This design was run with modified .lib files in place of the original ASAP7 PDK's. Gate delays, capacitances and power were changed (see the excerpt below), so these are not the results of the original ASAP7. The PDK's .lef, .gds and wire RC files are unchanged.

[config.mk]
export PLATFORM = asap7
export DESIGN_NAME = fifo_wr_arb
export DESIGN_NICKNAME = d
export VERILOG_FILES = /design/src/rtl/fifo_pkg.sv /design/src/rtl/rr_pick.sv /design/src/rtl/fifo_wr_arb.sv
export SDC_FILE = /design/constraint.sdc
export NUM_CORES = 1
export LEC_CHECK = 0
export ABC_CLOCK_PERIOD_IN_PS = 930
export BUFFER_PORTS_ARGS = -buffer_cell BUFx2_ASAP7_75t_R
export CORE_MARGIN = 1.5
export CORE_UTILIZATION = 35
export CORNER = TC
export CTS_BUF_LIST = BUFx16f_ASAP7_75t_R
export DETAILED_ROUTE_END_ITERATION = 10
export GPL_ROUTABILITY_DRIVEN = 0
export PLACE_DENSITY = 0.67
export SLEW_MARGIN = 25
export SYNTH_ARGS = -nofsm -noshare
export SYNTH_HDL_FRONTEND = slang
export SYNTH_HIERARCHICAL = 1
export SYNTH_MINIMUM_KEEP_SIZE = 0
export SYNTH_SLANG_ARGS = --single-unit
export TC_NLDM_LIB_FILES = /design/modified/asap7sc7p5t_AO_RVT_TT_nldm_211120.lib /design/modified/asap7sc7p5t_INVBUF_RVT_TT_nldm_220122.lib /design/modified/asap7sc7p5t_OA_RVT_TT_nldm_211120.lib /design/modified/asap7sc7p5t_SIMPLE_RVT_TT_nldm_211120.lib /design/modified/asap7sc7p5t_SEQ_RVT_TT_nldm_220123.lib
[constraint.sdc]
# times in ps, capacitances in fF
create_clock -name clk -period 930 [get_ports clk]
set_input_delay 186 -clock clk [delete_from_list [all_inputs] [get_ports clk]]
set_output_delay 186 -clock clk [all_outputs]
set_load 0.5 [all_outputs]
[src/rtl/fifo_pkg.sv]
// fifo_pkg: shared types and defaults for the FIFO write-side logic.
// No ports. Provides the arbiter state enumeration and the default burst length.
package fifo_pkg;
    typedef enum logic {IDLE = 1'b0, GRANT = 1'b1} arb_state_t;
    localparam int MAX_BURST_DEF = 4;
endpackage

[src/rtl/rr_pick.sv]
// rr_pick: combinational round-robin winner among four requesters.
// Ports: req    - request vector
//        rr_ptr - highest-priority requester index
//        grant  - one-hot winner, zero when no request is pending
module rr_pick (
    input  logic [3:0] req,
    input  logic [1:0] rr_ptr,
    output logic [3:0] grant
);
    logic [3:0] rot;
    logic [1:0] off;
    logic [1:0] idx;
    // Rotate so the requester at rr_ptr lands in bit 0, then take the lowest set bit.
    assign rot   = 4'({req, req} >> rr_ptr);
    assign off   = rot[0] ? 2'd0 : rot[1] ? 2'd1 : rot[2] ? 2'd2 : 2'd3;
    assign idx   = rr_ptr + off;
    assign grant = |req ? 4'b0001 << idx : 4'b0000;
endmodule

[src/rtl/fifo_wr_arb.sv]
// fifo_wr_arb: round-robin burst arbiter feeding four requesters into one FIFO write port.
// Ports: clk, reset (async, active-low)
//        req/req_data - per-requester beat valid and packed data (lane i at [i*DW +: DW])
//        ack          - one-hot beat accept
//        fifo_full    - FIFO back-pressure; fifo_write_e/fifo_data - FIFO write port
//        busy         - a grant is active; owner - current grant holder (0 when idle)
module fifo_wr_arb
    import fifo_pkg::*;
#(
    parameter int DW        = 8,
    parameter int NREQ      = 4,
    parameter int MAX_BURST = MAX_BURST_DEF
) (
    input  logic               clk,
    input  logic               reset,
    input  logic [NREQ-1:0]    req,
    input  logic [NREQ*DW-1:0] req_data,
    output logic [NREQ-1:0]    ack,
    input  logic               fifo_full,
    output logic               fifo_write_e,
    output logic [DW-1:0]      fifo_data,
    output logic               busy,
    output logic [1:0]         owner
);
    arb_state_t state, state_nx;
    logic [1:0] owner_nx, rr_ptr, rr_ptr_nx, pick_idx;
    logic [2:0] burst_cnt, burst_cnt_nx;
    logic [3:0] pick;
    logic       beat;

    rr_pick u_rr_pick (
        .req   (req),
        .rr_ptr(rr_ptr),
        .grant (pick)
    );

    assign pick_idx     = {pick[3] | pick[2], pick[3] | pick[1]};
    assign beat         = state == GRANT && req[owner] && !fifo_full;
    assign ack          = beat ? NREQ'(1) << owner : '0;
    assign fifo_write_e = |ack;
    // Forced to zero while reset is held so nothing stale reaches the FIFO bus.
    assign fifo_data    = reset ? req_data[owner*DW +: DW] : '0;
    assign busy         = state == GRANT;

    always_comb begin
        state_nx     = state;
        owner_nx     = owner;
        rr_ptr_nx    = rr_ptr;
        burst_cnt_nx = burst_cnt;
        if (state == IDLE) begin
            if (|req) begin
                state_nx     = GRANT;
                owner_nx     = pick_idx;
                burst_cnt_nx = '0;
            end
        end else begin
            burst_cnt_nx = beat ? burst_cnt + 3'd1 : burst_cnt;
            // A stalled grant only ends if its owner withdraws.
            if ((beat && burst_cnt == 3'(MAX_BURST - 1)) || !req[owner]) begin
                state_nx  = IDLE;
                owner_nx  = '0;
                rr_ptr_nx = owner + 2'd1;
            end
        end
    end

    always_ff @(posedge clk or negedge reset) begin
        if (!reset) begin
            state     <= IDLE;
            owner     <= '0;
            rr_ptr    <= '0;
            burst_cnt <= '0;
        end else begin
            state     <= state_nx;
            owner     <= owner_nx;
            rr_ptr    <= rr_ptr_nx;
            burst_cnt <= burst_cnt_nx;
        end
    end
endmodule

[asap7_excerpts/config.mk]
# Some lines of asap7/config.mk
# A value set with ?= is a default, which the design's own settings replace.
export DONT_USE_CELLS          = *x1p*_ASAP7* *xp*_ASAP7*
export DONT_USE_CELLS          += SDF* ICG*
export IO_PLACER_H             ?= M4
export IO_PLACER_V             ?= M5
export MIN_ROUTING_LAYER       ?= M2
export MIN_CLK_ROUTING_LAYER   ?= M4
export MAX_ROUTING_LAYER       ?= M7
[asap7_excerpts/tech.lef]
# Some lines of asap7/lef/asap7_tech_1x_201209.lef
LAYER M2
  TYPE ROUTING ;
  DIRECTION HORIZONTAL ;
  WIDTH 0.018 ;
  PITCH 0.045 0.036 ;
END M2
LAYER M3
  TYPE ROUTING ;
  DIRECTION VERTICAL ;
  PITCH 0.036 ;
  WIDTH 0.018 ;
END M3
LAYER M4
  TYPE ROUTING ;
  DIRECTION HORIZONTAL ;
  PITCH 0.048 ;
  WIDTH 0.024 ;
END M4
LAYER M5
  TYPE ROUTING ;
  DIRECTION VERTICAL ;
  PITCH 0.048 ;
  WIDTH 0.024 ;
END M5
LAYER M6
  TYPE ROUTING ;
  DIRECTION HORIZONTAL ;
  PITCH 0.064 ;
  WIDTH 0.032 ;
END M6
LAYER M7
  TYPE ROUTING ;
  DIRECTION VERTICAL ;
  PITCH 0.064 ;
  WIDTH 0.032 ;
  TYPE ROUTING ;
  DIRECTION VERTICAL ;
END M7
# Some lines of asap7/lef/asap7sc7p5t_28_R_1x_220121a.lef
SITE asap7sc7p5t
  CLASS CORE ;
  SIZE 0.054 BY 0.270 ;
END asap7sc7p5t
[asap7_excerpts/setRC.tcl]
# Some lines of asap7/setRC.tcl
# Resistance in kohm and capacitance in fF, per um of wire. Final timing uses extracted values instead.
set_layer_rc -layer M2 -resistance 4.62311E-02 -capacitance 1.84542E-01
set_layer_rc -layer M3 -resistance 3.63251E-02 -capacitance 1.53955E-01
set_layer_rc -layer M4 -resistance 2.03083E-02 -capacitance 1.89434E-01
set_layer_rc -layer M5 -resistance 1.93005E-02 -capacitance 1.71593E-01
set_layer_rc -layer M6 -resistance 1.18619E-02 -capacitance 1.76146E-01
set_layer_rc -layer M7 -resistance 1.25311E-02 -capacitance 1.47030E-01
set_wire_rc -signal -resistance 3.23151E-02 -capacitance 1.73323E-01
set_wire_rc -clock -resistance 5.13971E-02 -capacitance 1.44549E-01
[asap7_excerpts/modified/cells.lib]
/* modified .lib: these are not the original PDK's values */
/* Excerpt of the modified library that the flow read. Cells: for some kinds of gate, the type with
   the most total area after synthesis of the first run. It also covers part of the worst setup path
   after layout of the first run. Delay tables are given for some arcs of that path, cut to the rows
   and columns near its slews and loads. The other tables are samples, cut to their first index
   points. Units and nominal conditions, the same in each file, are given once. Everything else is
   left out. */
/* /design/modified/asap7sc7p5t_AO_RVT_TT_nldm_211120.lib (modified) */
library (asap7sc7p5t_AO_RVT_TT_nldm_211120) {
  delay_model : table_lookup;
  capacitive_load_unit (1,ff);
  leakage_power_unit : "1pW";
  time_unit : "1ps";
  voltage_unit : "1V";
  input_threshold_pct_fall : 50;
  input_threshold_pct_rise : 50;
  nom_voltage : 0.7;
  output_threshold_pct_fall : 50;
  output_threshold_pct_rise : 50;
  slew_lower_threshold_pct_fall : 10;
  slew_lower_threshold_pct_rise : 10;
  slew_upper_threshold_pct_fall : 90;
  slew_upper_threshold_pct_rise : 90;
  lu_table_template (delay_template_7x7_x1) {
    variable_1 : input_net_transition;
    variable_2 : total_output_net_capacitance;
  }
  power_lut_template (power_template_7x7_x1) {
    variable_1 : input_transition_time;
    variable_2 : total_output_net_capacitance;
  }
  cell (AO21x1_ASAP7_75t_R) {
    area : 0.08748;
    leakage_power () {
      value : 135.893;
    }
    pin (Y) {
      direction : output;
      function : "(A1 * A2) + (B)";
      max_capacitance : 46.08;
      timing () {
        related_pin : "A1";
        timing_sense : positive_unate;
        timing_type : combinational;
        cell_rise (delay_template_7x7_x1) {
          index_1 ("5, 10, 20");
          index_2 ("0.72, 1.44, 2.88");
          values ( \
            "16.3236, 19.5276, 25.3494", \
            "17.4083, 20.6107, 26.4272", \
            "19.4007, 22.6064, 28.4348" \
          );
        }
      }
      internal_power () {
        related_pin : "B";
        when : "(!A1 * !A2)";
        rise_power (power_template_7x7_x1) {
          index_1 ("5, 10, 20");
          index_2 ("0.72, 1.44, 2.88");
          values ( \
            "0.0586218, 0.0609731, 0.0628981", \
            "0.056209, 0.0584275, 0.0604232", \
            "0.0538449, 0.0557146, 0.0582332" \
          );
        }
      }
    }
    pin (A1) {
      direction : input;
      capacitance : 0.572706;
    }
    pin (A2) {
      direction : input;
      capacitance : 0.587121;
    }
    pin (B) {
      direction : input;
      capacitance : 0.587859;
    }
  }
}
/* /design/modified/asap7sc7p5t_INVBUF_RVT_TT_nldm_220122.lib (modified) */
library (asap7sc7p5t_INVBUF_RVT_TT_nldm_211120) {
  lu_table_template (delay_template_7x7_x1) {
    variable_1 : input_net_transition;
    variable_2 : total_output_net_capacitance;
  }
  cell (BUFx2_ASAP7_75t_R) {
    area : 0.0729;
    leakage_power () {
      value : 219.646;
    }
    pin (Y) {
      direction : output;
      function : "A";
      max_capacitance : 92.16;
      timing () {
        related_pin : "A";
        timing_sense : positive_unate;
        timing_type : combinational;
        cell_rise (delay_template_7x7_x1) {
          index_1 ("20, 40, 80");
          index_2 ("1.44, 2.88, 5.76");
          values ( \
            "23.7622, 27.3011, 33.7426", \
            "29.5631, 33.2128, 39.7215", \
            "37.4238, 41.1822, 47.7381" \
          );
        }
      }
    }
    pin (A) {
      direction : input;
      capacitance : 0.432766;
    }
  }
  cell (INVx1_ASAP7_75t_R) {
    area : 0.04374;
    leakage_power () {
      value : 70.5991;
    }
    pin (Y) {
      direction : output;
      function : "!A";
      max_capacitance : 46.08;
      timing () {
        related_pin : "A";
        timing_sense : negative_unate;
        timing_type : combinational;
        cell_rise (delay_template_7x7_x1) {
          index_1 ("160, 320");
          index_2 ("5.76, 11.52");
          values ( \
            "106.175, 150.662", \
            "146.05, 208.435" \
          );
        }
      }
    }
    pin (A) {
      direction : input;
      capacitance : 0.675722;
    }
  }
}
/* /design/modified/asap7sc7p5t_OA_RVT_TT_nldm_211120.lib (modified) */
library (asap7sc7p5t_OA_RVT_TT_nldm_211120) {
  lu_table_template (delay_template_7x7_x1) {
    variable_1 : input_net_transition;
    variable_2 : total_output_net_capacitance;
  }
  power_lut_template (power_template_7x7_x1) {
    variable_1 : input_transition_time;
    variable_2 : total_output_net_capacitance;
  }
  cell (OA211x2_ASAP7_75t_R) {
    area : 0.11664;
    leakage_power () {
      value : 220.24;
    }
    pin (Y) {
      direction : output;
      function : "(A1 * B * C) + (A2 * B * C)";
      max_capacitance : 92.16;
      timing () {
        related_pin : "A1";
        timing_sense : positive_unate;
        timing_type : combinational;
        cell_rise (delay_template_7x7_x1) {
          index_1 ("40, 80, 160");
          index_2 ("1.44, 2.88");
          values ( \
            "56.5441, 63.0221", \
            "69.627, 76.2236", \
            "86.9302, 93.7154" \
          );
        }
      }
      internal_power () {
        related_pin : "C";
        when : "(!A1 * A2 * B)";
        rise_power (power_template_7x7_x1) {
          index_1 ("5, 10, 20");
          index_2 ("1.44, 2.88, 5.76");
          values ( \
            "0.136838, 0.141333, 0.147076", \
            "0.135405, 0.140001, 0.146138", \
            "0.134384, 0.138628, 0.144396" \
          );
        }
      }
    }
    pin (A1) {
      direction : input;
      capacitance : 0.468568;
    }
    pin (A2) {
      direction : input;
      capacitance : 0.496232;
    }
    pin (B) {
      direction : input;
      capacitance : 0.37806;
    }
    pin (C) {
      direction : input;
      capacitance : 0.388276;
    }
  }
}
/* /design/modified/asap7sc7p5t_SIMPLE_RVT_TT_nldm_211120.lib (modified) */
library (asap7sc7p5t_SIMPLE_RVT_TT_nldm_211120) {
  lu_table_template (delay_template_7x7_x1) {
    variable_1 : input_net_transition;
    variable_2 : total_output_net_capacitance;
  }
  cell (AND2x2_ASAP7_75t_R) {
    area : 0.08748;
    leakage_power () {
      value : 164.765;
    }
    pin (Y) {
      direction : output;
      function : "(A * B)";
      max_capacitance : 92.16;
      timing () {
        related_pin : "A";
        timing_sense : positive_unate;
        timing_type : combinational;
        cell_rise (delay_template_7x7_x1) {
          index_1 ("5, 10");
          index_2 ("1.44, 2.88");
          values ( \
            "29.2362, 34.6273", \
            "31.0586, 36.4335" \
          );
        }
      }
    }
    pin (A) {
      direction : input;
      capacitance : 0.584824;
    }
    pin (B) {
      direction : input;
      capacitance : 0.63685;
    }
  }
  cell (NAND2x2_ASAP7_75t_R) {
    area : 0.1458;
    leakage_power () {
      value : 324.798;
    }
    pin (Y) {
      direction : output;
      function : "(!A) + (!B)";
      max_capacitance : 92.16;
      timing () {
        related_pin : "A";
        timing_sense : negative_unate;
        timing_type : combinational;
        cell_rise (delay_template_7x7_x1) {
          index_1 ("5, 10, 20");
          index_2 ("1.44, 2.88");
          values ( \
            "10.308, 13.3441", \
            "12.0015, 14.9962", \
            "15.6461, 18.69" \
          );
        }
      }
    }
    pin (A) {
      direction : input;
      capacitance : 1.51842;
    }
    pin (B) {
      direction : input;
      capacitance : 1.61122;
    }
  }
  cell (NOR2x1_ASAP7_75t_R) {
    area : 0.08748;
    leakage_power () {
      value : 151.816;
    }
    pin (Y) {
      direction : output;
      function : "(!A * !B)";
      max_capacitance : 46.08;
      timing () {
        related_pin : "A";
        timing_sense : negative_unate;
        timing_type : combinational;
        cell_rise (delay_template_7x7_x1) {
          index_1 ("5, 10, 20");
          index_2 ("0.72, 1.44");
          values ( \
            "8.9263, 11.6247", \
            "10.3724, 13.0921", \
            "12.6685, 15.6948" \
          );
        }
      }
    }
    pin (A) {
      direction : input;
      capacitance : 0.921251;
    }
    pin (B) {
      direction : input;
      capacitance : 0.935806;
    }
  }
  cell (OR2x2_ASAP7_75t_R) {
    area : 0.08748;
    leakage_power () {
      value : 168.208;
    }
    pin (Y) {
      direction : output;
      function : "(A) + (B)";
      max_capacitance : 92.16;
      timing () {
        related_pin : "A";
        timing_sense : positive_unate;
        timing_type : combinational;
        cell_rise (delay_template_7x7_x1) {
          index_1 ("5, 10, 20");
          index_2 ("1.44, 2.88, 5.76");
          values ( \
            "28.7828, 34.0311, 43.4197", \
            "31.5272, 36.8003, 46.1932", \
            "36.7657, 41.9707, 51.3598" \
          );
        }
      }
    }
    pin (A) {
      direction : input;
      capacitance : 0.521919;
    }
    pin (B) {
      direction : input;
      capacitance : 0.536387;
    }
  }
  cell (TIEHIx1_ASAP7_75t_R) {
    area : 0.04374;
    leakage_power () {
      value : 0.832991;
    }
    pin (H) {
      direction : output;
      function : "1";
    }
  }
  cell (XOR2x2_ASAP7_75t_R) {
    area : 0.16038;
    leakage_power () {
      value : 244.081;
    }
    pin (Y) {
      direction : output;
      function : "(A * !B) + (!A * B)";
      max_capacitance : 92.16;
      timing () {
        related_pin : "A";
        timing_sense : positive_unate;
        timing_type : combinational;
        when : "!B";
        cell_rise (delay_template_7x7_x1) {
          index_1 ("5, 10, 20");
          index_2 ("1.44, 2.88");
          values ( \
            "21.9495, 25.672", \
            "23.0989, 26.8189", \
            "25.2302, 28.9328" \
          );
        }
      }
    }
    pin (A) {
      direction : input;
      capacitance : 0.874795;
    }
    pin (B) {
      direction : input;
      capacitance : 0.923429;
    }
  }
}
/* /design/modified/asap7sc7p5t_SEQ_RVT_TT_nldm_220123.lib (modified) */
library (asap7sc7p5t_SEQ_RVT_TT_nldm_220123) {
  lu_table_template (delay_template_7x7) {
    variable_1 : input_net_transition;
    variable_2 : total_output_net_capacitance;
  }
  power_lut_template (passive_power_template_7x1) {
    variable_1 : input_transition_time;
  }
  cell (DFFASRHQNx1_ASAP7_75t_R) {
    area : 0.37908;
    leakage_power () {
      value : 285.669;
    }
    pin (QN) {
      direction : output;
      function : "IQN";
      max_capacitance : 46.08;
      timing () {
        related_pin : "CLK";
        timing_sense : non_unate;
        timing_type : rising_edge;
        cell_fall (delay_template_7x7) {
          index_1 ("5, 10");
          index_2 ("11.52, 23.04");
          values ( \
            "170.774, 235.532", \
            "173.67, 238.421" \
          );
        }
      }
    }
    pin (CLK) {
      direction : input;
      capacitance : 0.560108;
      internal_power () {
        when : "(!D * !RESETN * !SETN * !QN)";
        rise_power (passive_power_template_7x1) {
          index_1 ("5, 10, 20");
          values ( \
            "0.205601, 0.203363, 0.199606" \
          );
        }
      }
    }
    pin (D) {
      direction : input;
      capacitance : 0.679632;
    }
    pin (RESETN) {
      direction : input;
      capacitance : 0.895146;
    }
    pin (SETN) {
      direction : input;
      capacitance : 1.30613;
    }
    ff (IQN,IQNN) {
      clear : "!SETN";
      clocked_on : "CLK";
      next_state : "!D";
      preset : "!RESETN";
    }
  }
}
The following results are with the modified .lib, not the original.
======== Use of the excerpt's cells after synthesis of the first run ========
instances and area
  cell type         count  total area (µm²)
  DFFASRHQNx1       8      3.033
  AO21x1            21     1.837
  OA211x2           15     1.750
  AND2x2            18     1.575
  BUFx2             15     1.094
  OR2x2             9      0.787
  INVx1             10     0.437
  NOR2x1            5      0.437
  XOR2x2            2      0.321
  NAND2x2           2      0.292
  TIEHIx1           1      0.044
  other types (18)  47     5.409
  all cells         153    17.015

======== Worst setup path after layout of the first run, arc by arc ========
Extracted parasitics: loads include the wires, and delays are computed at the effective capacitance, not at the whole load.
start of the path
  path type ............................... reg2out
  launch clock arrival .................... 36.6 ps
arc by arc
  cell type    pins       transitions   input wire delay (ps)  slew at the input (ps)  fanout  load capacitance (fF)  cell delay (ps)  output arrival (ps)
  DFFASRHQNx1  CLK to QN  rise to fall  0.0                    8.1                     17      12.45                  177.3            213.9
  INVx1        A to Y     fall to rise  0.5                    170.9                   11      7.29                   120.6            335.1
  OA211x2      A1 to Y    rise to rise  1.0                    148.9                   1       0.49                   80.1             416.2
  BUFx2        A to Y     rise to rise  0.0                    22.0                    1       0.75                   22.6             438.8
at the end point
  arrival ................................. 438.9 ps
  required time ........................... 744.0 ps
  path slack .............................. 305.1 ps

The following results are with the modified .lib, not the original.
==> out/results.tsv, run 1 <==
metric	value	unit
min-delay worst type	flip-flop to flip-flop	
FF-to-FF Start	owner[1]$_DFFE_PN0P_	
Slew HR	36.4	%
fmax	1600	MHz
Worst Path Required	744	ps
Slew @ Worst Pin	204	ps
global-route M2 utilization	9.95	%
worst reg-to-reg path cell count	5	
Die Height	9.89	µm
vias in the first global route	1276	
MaxCap Viol Count	0	
first-pass GRT wire length	623	µm
vias per cell	5.85	
post-layout util	45.9	%
CP endpoint kind	primary output	
Worst-Skew Late Latency	37	ps
fin crit share	67.2	%
GRT Overall Usage	4.96	%
CTS clk-pin slew, worst paths	8	ps
final-report hold violation count	0	
Yosys warnings	33	
share of cells above drive strength 1	58.6	%
RSZ-0062 raised after global routing	false	
Arr. time, crit path	439	ps
hold_buf cts	0	
Multi-input gate area	10.8	µm²
M2 wire length	145	µm
ANT nets after route	0	
min Tclk post-route	625	ps
GRT overflow	0	
clk buf depth	2	
core footprint	46.3	µm²
post-CTS setup repair buffer count	0	
status	complete, no violations	
Final Max Slew Viols	0	
DR vias	1410	
hold path cells	2	
Crit Path Class	flip-flop to primary output	
Avg Inst Size Synth	0.112	µm²
Startpoint Class	flip-flop	
busiest grt layer	M2	
critical path's slowest cell	DFFASRHQNx1	
WP buf/inv	2	
final setup violation count	0	
clock net sink count	8	
die width	9.89	µm
routed wire length	397	µm
largest net degree at the start of global routing	29	
H-Tree Depth	1	
DIE AREA	97.9	µm²
peak supply drop	1.05	mV
Max stage delay on crit path	177	ps
Global Route M4 Usage	1.64	%
M4 WL post-DR	31	µm
Hold EP	rr_ptr[0]$_DFFE_PN0P_	
Setup TNS	0	ps
wire length per cell	1.65	µm
Filler cells	259	
crit-path leading delay family	flip-flops	
crit-path cells	INVx1 -> OA211x2 -> BUFx2	
# IOs	55	
PwrDens	5730	nW/µm²
worst clock skew	0.932	ps
CTS buffer count	3	
Area Overhead vs Synth	27.7	%
nets	232	
Static Leak	22.6	nW
Cell Area, Synth	16.6	µm²
CTS tree	built	
post-CTS sizing	0	
Critical Path Stages	3	
clk root buf	BUFx16f	
DRC viols	0	
r2r setup slk	352	ps
critical-path maximum fanout	17	
hold path startpoint	rr_ptr[0]$_DFFE_PN0P_	
end of the worst register-to-register path	burst_cnt[1]$_DFFE_PN0P_	
Detailed Place HPWL	318	µm
M3 routed WL	169	µm
DRT iter0 DRCs	26	
antenna cells	0	
DR pass1 iterations	2	
Initial Util	35.9	%
storage element area	3.03	µm²
Rows	25	
Syn Inst Count	149	
PortBufs	54	
M3 Use GR	8.75	%
worst min-delay path, delay by kind of cell, from the launching register on:
kind	cells	cell delay [ps]
flip-flops	1	93
AO/OA/AOI/OAI	1	18
AND/OR/NAND/NOR	1	16
where the power goes:
group	internal (mW)	total, mW	switching [mW]
registers	0.0133	0.0220	0.00872
logic	0.0341	0.0737	0.0396
clock network	0.0206	0.0260	0.00538
total	0.0680	0.122	0.0537
flip-flops by register name (all words and copies together), names as in the netlist:
name	count
busy	1
burst_cnt	3
rr_ptr	2
owner	2
layout by cell type, fill, tap and decap left out:
cell type     n
XOR2x2        2
AND3x1        6
NAND2x2       2
OA21x2        2
OR4x2         1
NOR2x1        5
AOI211x1      2
INVx1        10
TIEHIx1       8
NOR3x1        1
OR4x1         2
DFFASRHQNx1   8
AND2x2       18
NAND2x1       1
INVx4         2
AO21x1       20
AOI21x1       4
BUFx2        54
OR3x1         5
OR3x2         1
OAI22x1       1
OAI21x1       6
XNOR2x2       1
AO211x2       1
OA211x2      15
BUFx16f       3
BUFx3         1
OR2x2         9
routing by layer:
| layer | up-vias | share of wire [%] |
|---|---|---|
| M6 | 0 | 0 |
| M5 | 0 | 13 |
| M7 | - | 0 |
| M3 | 83 | 43 |
| M4 | 48 | 7.8 |
| M2 | 703 | 37 |
| M1 | 576 | - |
worst max path at each step:
stage                                    start            to  slack, ps
final                     owner[1]$_DFFE_PN0P_  fifo_data[6]        305
after CTS                 owner[1]$_DFFE_PN0P_  fifo_data[0]        307
after global routing      owner[1]$_DFFE_PN0P_  fifo_data[5]        290
after detailed placement  owner[1]$_DFFE_PN0P_  fifo_data[3]        348
after global placement    owner[1]$_DFFE_PN0P_  fifo_data[6]        356
after floorplan                   req_data[16]  fifo_data[0]        404
per-stage QoR:
step | hold slack, ps | instances | setup slack, ps | total power, mW | cell area (µm²)
after floorplan | 105 | 156 | 404 | 0.0932 | 16.9
after global placement | 107 | 238 | 356 | 0.0958 | 20.3
after detailed placement | 109 | 238 | 348 | 0.0961 | 20.3
after CTS | 109 | 241 | 307 | 0.122 | 21.2
after global routing | 113 | 241 | 290 | 0.128 | 21.2
final | 108 | 241 | 305 | 0.122 | 21.2
layout make-up:
cell class | count | area share, %
clock buffer | 3 | 4.53
multi-input combinational | 105 | 50.9
timing repair buffer | 55 | 18.9
sequential | 8 | 14.3
inverter | 12 | 2.88
tap | 50 | 6.86
tie | 8 | 1.65
Note: power is estimated with default switching activity, not from simulation.
==> run 2: changes to the inputs <==
--- a/config.mk
+++ b/config.mk
@@ -5,7 +5,8 @@
 export SDC_FILE = /design/constraint.sdc
 export NUM_CORES = 1
 export LEC_CHECK = 0
-export ABC_CLOCK_PERIOD_IN_PS = 930
+export ABC_AREA = 1
+export ABC_CLOCK_PERIOD_IN_PS = 535
 export BUFFER_PORTS_ARGS = -buffer_cell BUFx2_ASAP7_75t_R
 export CORE_MARGIN = 1.5
 export CORE_UTILIZATION = 35
==> constraint.sdc (replaced) <==
# times in ps, capacitances in fF
create_clock -name clk -period 535 [get_ports clk]
set_input_delay 107 -clock clk [delete_from_list [all_inputs] [get_ports clk]]
set_output_delay 107 -clock clk [all_outputs]
set_load 0.5 [all_outputs]
The following results are with the modified .lib, not the original.
==> run 2 against run 1 <==
Against the previous run: final cell count increased by 25%; first-iteration DRC count decreased by 23%; design area increased by 31%; via count increased by 22%; area after synthesis increased by 30%; critical path depth increased by 4; worst setup slack got worse by 220 ps; core utilization increased by 0.96 points; sequential power increased by 31%; combinational power increased to 2.7 times the previous value; global-route usage increased by 0.070 points; sequential share of layout area decreased by 3.3 points; critical path type unchanged; highest routed layer unchanged.
==> out/results.tsv, run 2 <==
metric	value	unit	change
RSZ-0062 raised after global routing	false		unchanged
worst hold slack	59.5	ps	was 108 ps
min Tclk post-route	455	ps	
PortBufs	54		unchanged
Final Max Slew Viols	0		unchanged
DRC viols	0		unchanged
status	complete, no violations		unchanged
antenna cells	0		unchanged
routed wire length	472	µm	was 397 µm
most frequent cells in the layout	BUFx2 (54), NOR2x1 (35), NAND2x1 (32)		was BUFx2 (54), AO21x1 (20), AND2x2 (18)
DIE AREA	118	µm²	was 97.9 µm²
GRT overflow	0		unchanged
Filler cells	303		was 259
CTS tree	built		unchanged
nets	286		was 232
final-report hold violation count	0		unchanged
Static Leak	30.2	nW	was 22.6 nW
Initial Util	36.4	%	was 35.9%
CP endpoint kind	primary output		unchanged
Rows	28		was 25
Avg Inst Size Synth	0.118	µm²	was 0.112 µm²
final setup violation count	0		unchanged
Overall Power	0.275	mW	was 0.122 mW
Startpoint Class	flip-flop		unchanged
commonest non-fill, non-tap cell in the layout	BUFx2		unchanged
fmax	2200	MHz	
Area Overhead vs Synth	28.7	%	was 27.7%
hold_buf cts	0		unchanged
DR vias	1714		was 1410
first-pass GRT wire length	799	µm	was 623 µm
MaxCap Viol Count	0		unchanged
clk root buf	BUFx16f		unchanged
Arr. time, crit path	348	ps	was 439 ps
Slew HR	68.1	%	was 36.4%
Largest regs	burst_cnt (3), owner (2), rr_ptr (2)		unchanged
register name with the most flops	burst_cnt		unchanged
Yosys warnings	33		unchanged
GRT Overall Usage	5.03	%	was 4.96%
# IOs	55		unchanged
Slew @ Worst Pin	102	ps	was 204 ps
Cell Area, Synth	21.5	µm²	was 16.6 µm²
Setup TNS	0	ps	unchanged
peak supply drop	2.16	mV	was 1.05 mV
critical-path maximum fanout	6		was 17
Detailed Place HPWL	403	µm	was 318 µm
Die Height	10.8	µm	was 9.89 µm
share of cells above drive strength 1	40.8	%	was 58.6%
H-Tree Depth	1		unchanged
DR pass1 iterations	2		unchanged
largest net degree at the start of global routing	17		was 29
vias in the first global route	1592		was 1276
Crit Path Class	flip-flop to primary output		unchanged
CTS buffer count	3		unchanged
clk buf depth	2		unchanged
die width	10.8	µm	was 9.89 µm
post-CTS sizing	0		unchanged
PwrDens	9900	nW/µm²	was 5730 nW/µm²
wire length per cell	1.57	µm	was 1.65 µm
Worst Path Required	428	ps	was 744 ps
Syn Inst Count	183		was 149
vias per cell	5.69		was 5.85
min-delay worst type	input port to async pin		was flip-flop to flip-flop
Worst-Skew Late Latency	36	ps	was 37 ps
clock net sink count	8		unchanged
r2r setup slk	123	ps	was 352 ps
fin crit share	85.0	%	
number of flip-flops under the largest register name	3		unchanged
core footprint	59.2	µm²	was 46.3 µm²
worst clock skew	0.931	ps	was 0.932 ps
post-CTS setup repair buffer count	0		unchanged
worst reg-to-reg path cell count	13		was 5
CTS clk-pin slew, worst paths	8	ps	about the same
DRT iter0 DRCs	20		was 26
ANT nets after route	0		unchanged
[run 2: per-layer routing]
metal	vias up	wire length [µm]	GRT usage (%)
M1	702	-	-
M6	0	0	0
M7	-	0	0
M2	891	207	12.4
M3	105	198	8.88
M5	0	17	1.61
M4	16	49	1.63
[run 2: final timing paths]
check,start,end
setup / recovery,owner[1]$_DFFE_PN0P_,ack[3]
hold / removal,reset,burst_cnt[0]$_DFFE_PN0P_
setup reg to reg,rr_ptr[0]$_DFFE_PN0P_,owner[0]$_DFFE_PN0P_
hold reg to reg,burst_cnt[1]$_DFFE_PN0P_,burst_cnt[1]$_DFFE_PN0P_
max in group asynchronous,reset,burst_cnt[1]$_DFFE_PN0P_
min in group clk,fifo_full,busy$_DFF_PN0_
[run 2: cell type report]
type                    instances  area, µm²  area share (%)
multi-input cells             140       15.8            57.0
repair buffers                 58       4.29            15.5
flip-flops and latches          8       3.03            10.9
inverters                      28       1.65            5.94
well taps                      56       1.63            5.89
clock buffers                   3      0.962            3.47
tie cells                       8      0.350            1.26
[run 2: where the power goes]
group,switching (mW),internal (mW)
logic,0.135,0.0652
registers,0.00751,0.0214
clock network,0.00930,0.0359
total,0.152,0.123
[run 2: worst max-delay path: stages (launching register included)]
cell	delay (ps)
DFFASRHQNx1	133
BUFx3	47
INVx8	15
AOI21x1	13
NOR2x2	21
NOR2x2	22
AND2x4	36
BUFx2	21
[run 2: metrics by stage]
stage	cell area [µm²]	std cells	setup slack, ps	utilization [%]
after floorplan	21.9	190	162	-
after global placement	26.8	298	114	45.2
after detailed placement	26.8	298	118	45.2
after CTS	27.7	301	78.1	46.8
after global routing	27.7	301	69.7	46.8
final	27.7	301	80.3	46.8
==> run 3: changes to the inputs <==
--- a/config.mk
+++ b/config.mk
@@ -5,8 +5,8 @@
 export SDC_FILE = /design/constraint.sdc
 export NUM_CORES = 1
 export LEC_CHECK = 0
-export ABC_AREA = 1
-export ABC_CLOCK_PERIOD_IN_PS = 535
+export ABC_AREA = 0
+export ABC_CLOCK_PERIOD_IN_PS = 420
 export BUFFER_PORTS_ARGS = -buffer_cell BUFx2_ASAP7_75t_R
 export CORE_MARGIN = 1.5
 export CORE_UTILIZATION = 35
==> constraint.sdc (replaced) <==
# times in ps, capacitances in fF
create_clock -name clk -period 420 [get_ports clk]
set_input_delay 84 -clock clk [delete_from_list [all_inputs] [get_ports clk]]
set_output_delay 84 -clock clk [all_outputs]
set_load 0.5 [all_outputs]
The following results are with the modified .lib, not the original.
==> run 3 against run 2 <==
Against the previous run: the flow now finishes with violations (negative setup slack); largest cell class unchanged; sequential power increased by 33%; total power is 14% higher; clock skew hardly changed; core utilization up 3.5 points; global-route usage is 0.37 points higher; flip-flop and latch count unchanged; largest power group unchanged; critical path depth fell by 1; clock power grew 29%; first-iteration DRC count decreased by 20%.
==> out/results.tsv, run 3 (synthesis results as in run 1) <==
metric	value	unit	change
Final Cell Area	23.3	µm²	was 27.7 µm²
peak supply drop	2.76	mV	was 2.16 mV
vias in the first global route	1468		was 1592
CP most frequent cell	BUFx3		was NOR2x2
MaxCap Viol Count	0		unchanged
busiest grt layer	M3		was M2
ANT nets after route	0		unchanged
Startpoint Class	flip-flop		unchanged
die width	9.89	µm	was 10.8 µm
worst clock skew	0.889	ps	was 0.931 ps
clk buf depth	2		unchanged
Rows	25		was 28
end of the worst register-to-register path	owner[0]$_DFFE_PN0P_		unchanged
worst reg-to-reg path cell count	7		was 13
largest net degree at the start of global routing	17		unchanged
clock net sink count	8		unchanged
commonest non-fill, non-tap cell in the layout	BUFx2		unchanged
status	finished with violations		was complete, no violations
critical path's slowest cell	DFFASRHQNx1		unchanged
Arr. time, crit path	345	ps	was 348 ps
DIE AREA	97.9	µm²	was 118 µm²
DRT iter0 DRCs	16		was 20
Die Height	9.89	µm	was 10.8 µm
M3 Use GR	10.4	%	was 8.88%
Worst-Skew Late Latency	37	ps	was 36 ps
fmax	2330	MHz	
r2r setup slk	24	ps	was 123 ps
PortBufs	54		unchanged
failing checks	negative setup slack		
GRT Overall Usage	5.40	%	was 5.03%
worst slack at placement	22.3	ps	was 118 ps
Area after DPL	21.1	µm²	was 26.8 µm²
FF-to-FF Start	rr_ptr[1]$_DFFE_PN0P_		was rr_ptr[0]$_DFFE_PN0P_
DR pass1 iterations	2		unchanged
PwrDens	13400	nW/µm²	was 9900 nW/µm²
crit-path cells	BUFx3 -> AND2x2 -> AO21x1 -> OR2x2 -> OA211x2 -> BUFx3		was BUFx3 -> INVx8 -> AOI21x1 -> NOR2x2 -> NOR2x2 -> AND2x4 -> BUFx2
Area Overhead vs Synth	40.1	%	was 28.7%
final setup violation count	8		was 0
PnR worst setup slack	-9.05	ps	was 80.3 ps
critical-path maximum fanout	4		was 6
number of flip-flops under the largest register name	3		unchanged
Slew HR	75.9	%	was 68.1%
CTS buffer count	3		unchanged
Worst Path Required	336	ps	was 428 ps
Max stage delay on crit path	107	ps	was 133 ps
# IOs	55		unchanged
final-report hold violation count	0		unchanged
Cells after DPL	246		was 298
Setup TNS	-62.3	ps	was 0 ps
antenna cells	0		unchanged
Slew @ Worst Pin	77.0	ps	was 102 ps
Global Route M4 Usage	1.52	%	was 1.63%
core footprint	46.3	µm²	was 59.2 µm²
register name with the most flops	burst_cnt		unchanged
clk root buf	BUFx16f		unchanged
Static Leak	28.3	nW	was 30.2 nW
GRT overflow	0		unchanged
H-Tree Depth	1		unchanged
global-route M2 utilization	10.3	%	was 12.4%
Largest regs	burst_cnt (3), owner (2), rr_ptr (2)		unchanged
Detailed Place HPWL	335	µm	was 403 µm
Initial Util	35.9	%	was 36.4%
vias per cell	5.83		was 5.69
routed wire length	430	µm	was 472 µm
Overall Power	0.312	mW	was 0.275 mW
CP endpoint kind	primary output		unchanged
DRC viols	0		unchanged
most frequent cells in the layout	BUFx2 (47), BUFx3 (21), AO21x1 (20)		was BUFx2 (54), NOR2x1 (35), NAND2x1 (32)
share of cells above drive strength 1	62.5	%	was 40.8%
nets	249		was 286
min-delay worst type	input port to async pin		unchanged
fin crit share	102	%	
min Tclk post-route	429	ps	
Final Non-Filler Cells	258		was 301
CTS clk-pin slew, worst paths	8	ps	about the same
first-pass GRT wire length	688	µm	was 799 µm
wire length per cell	1.67	µm	was 1.57 µm
RSZ-0062 raised after global routing	true		was false
Crit Path Class	flip-flop to primary output		unchanged
CTS tree	built		unchanged
DR vias	1503		was 1714
Final Max Slew Viols	0		unchanged
[run 3: power breakdown]
group          internal, mW  leakage, nW  total, mW  switching [mW]
clock                0.0457         2.47     0.0581          0.0123
sequential           0.0294         1.33     0.0385         0.00913
combinational         0.108         24.5      0.216           0.108
[run 3: per-layer routing]
metal,wire length (µm),part of all wire [%],up-vias
M6,0,0,2
M3,194,45,92
M5,55,13,2
M7,0,0,-
M2,149,35,742
M4,31,7.2,55
M1,-,-,610
[run 3: cell type report]
cell class,instances,area [µm²]
tie,8,0.350
sequential,8,3.03
inverter,12,0.627
tap,50,1.46
timing repair buffer,72,5.85
fill,279,23.0
multi-input combinational,105,11.0
clock buffer,3,0.962
[run 3: critical path: cells and delay by family, from the launching register on]
family                 cells  cell delay, ps
buffers and inverters      2              60
flip-flops                 1             107
AO/OA/AOI/OAI              2              76
AND/OR/NAND/NOR            2              64
[run 3: per-stage QoR]
step                hold WS [ps]  utilization (%)
finish                      36.1             50.4
global route                36.9             50.4
CTS                         36.6             49.7
detailed placement          76.9             45.6
global placement            77.0             45.6
floorplan                   48.7                -
[run 3: worst max path at each step]
stage	from	end	slack [ps]	cells past startpoint
after floorplan	rr_ptr[1]$_DFFE_PN0P_	owner[0]$_DFFE_PN0P_	22	8
after global placement	owner[0]$_DFFE_PN0P_	fifo_data[4]	23	7
after detailed placement	owner[0]$_DFFE_PN0P_	fifo_data[6]	22	7
after CTS	owner[0]$_DFFE_PN0P_	fifo_data[7]	-9	6
after global routing	owner[0]$_DFFE_PN0P_	fifo_data[2]	-16	6
final	owner[0]$_DFFE_PN0P_	fifo_data[2]	-9	6
[run 3: repair_timing]
action	CTS	global route
pin swaps	4	3
setup buffers	6	2
resized for setup	11	5
endpoints found under the setup margin	8	11
cloned	2	0
hold buffers	0	0
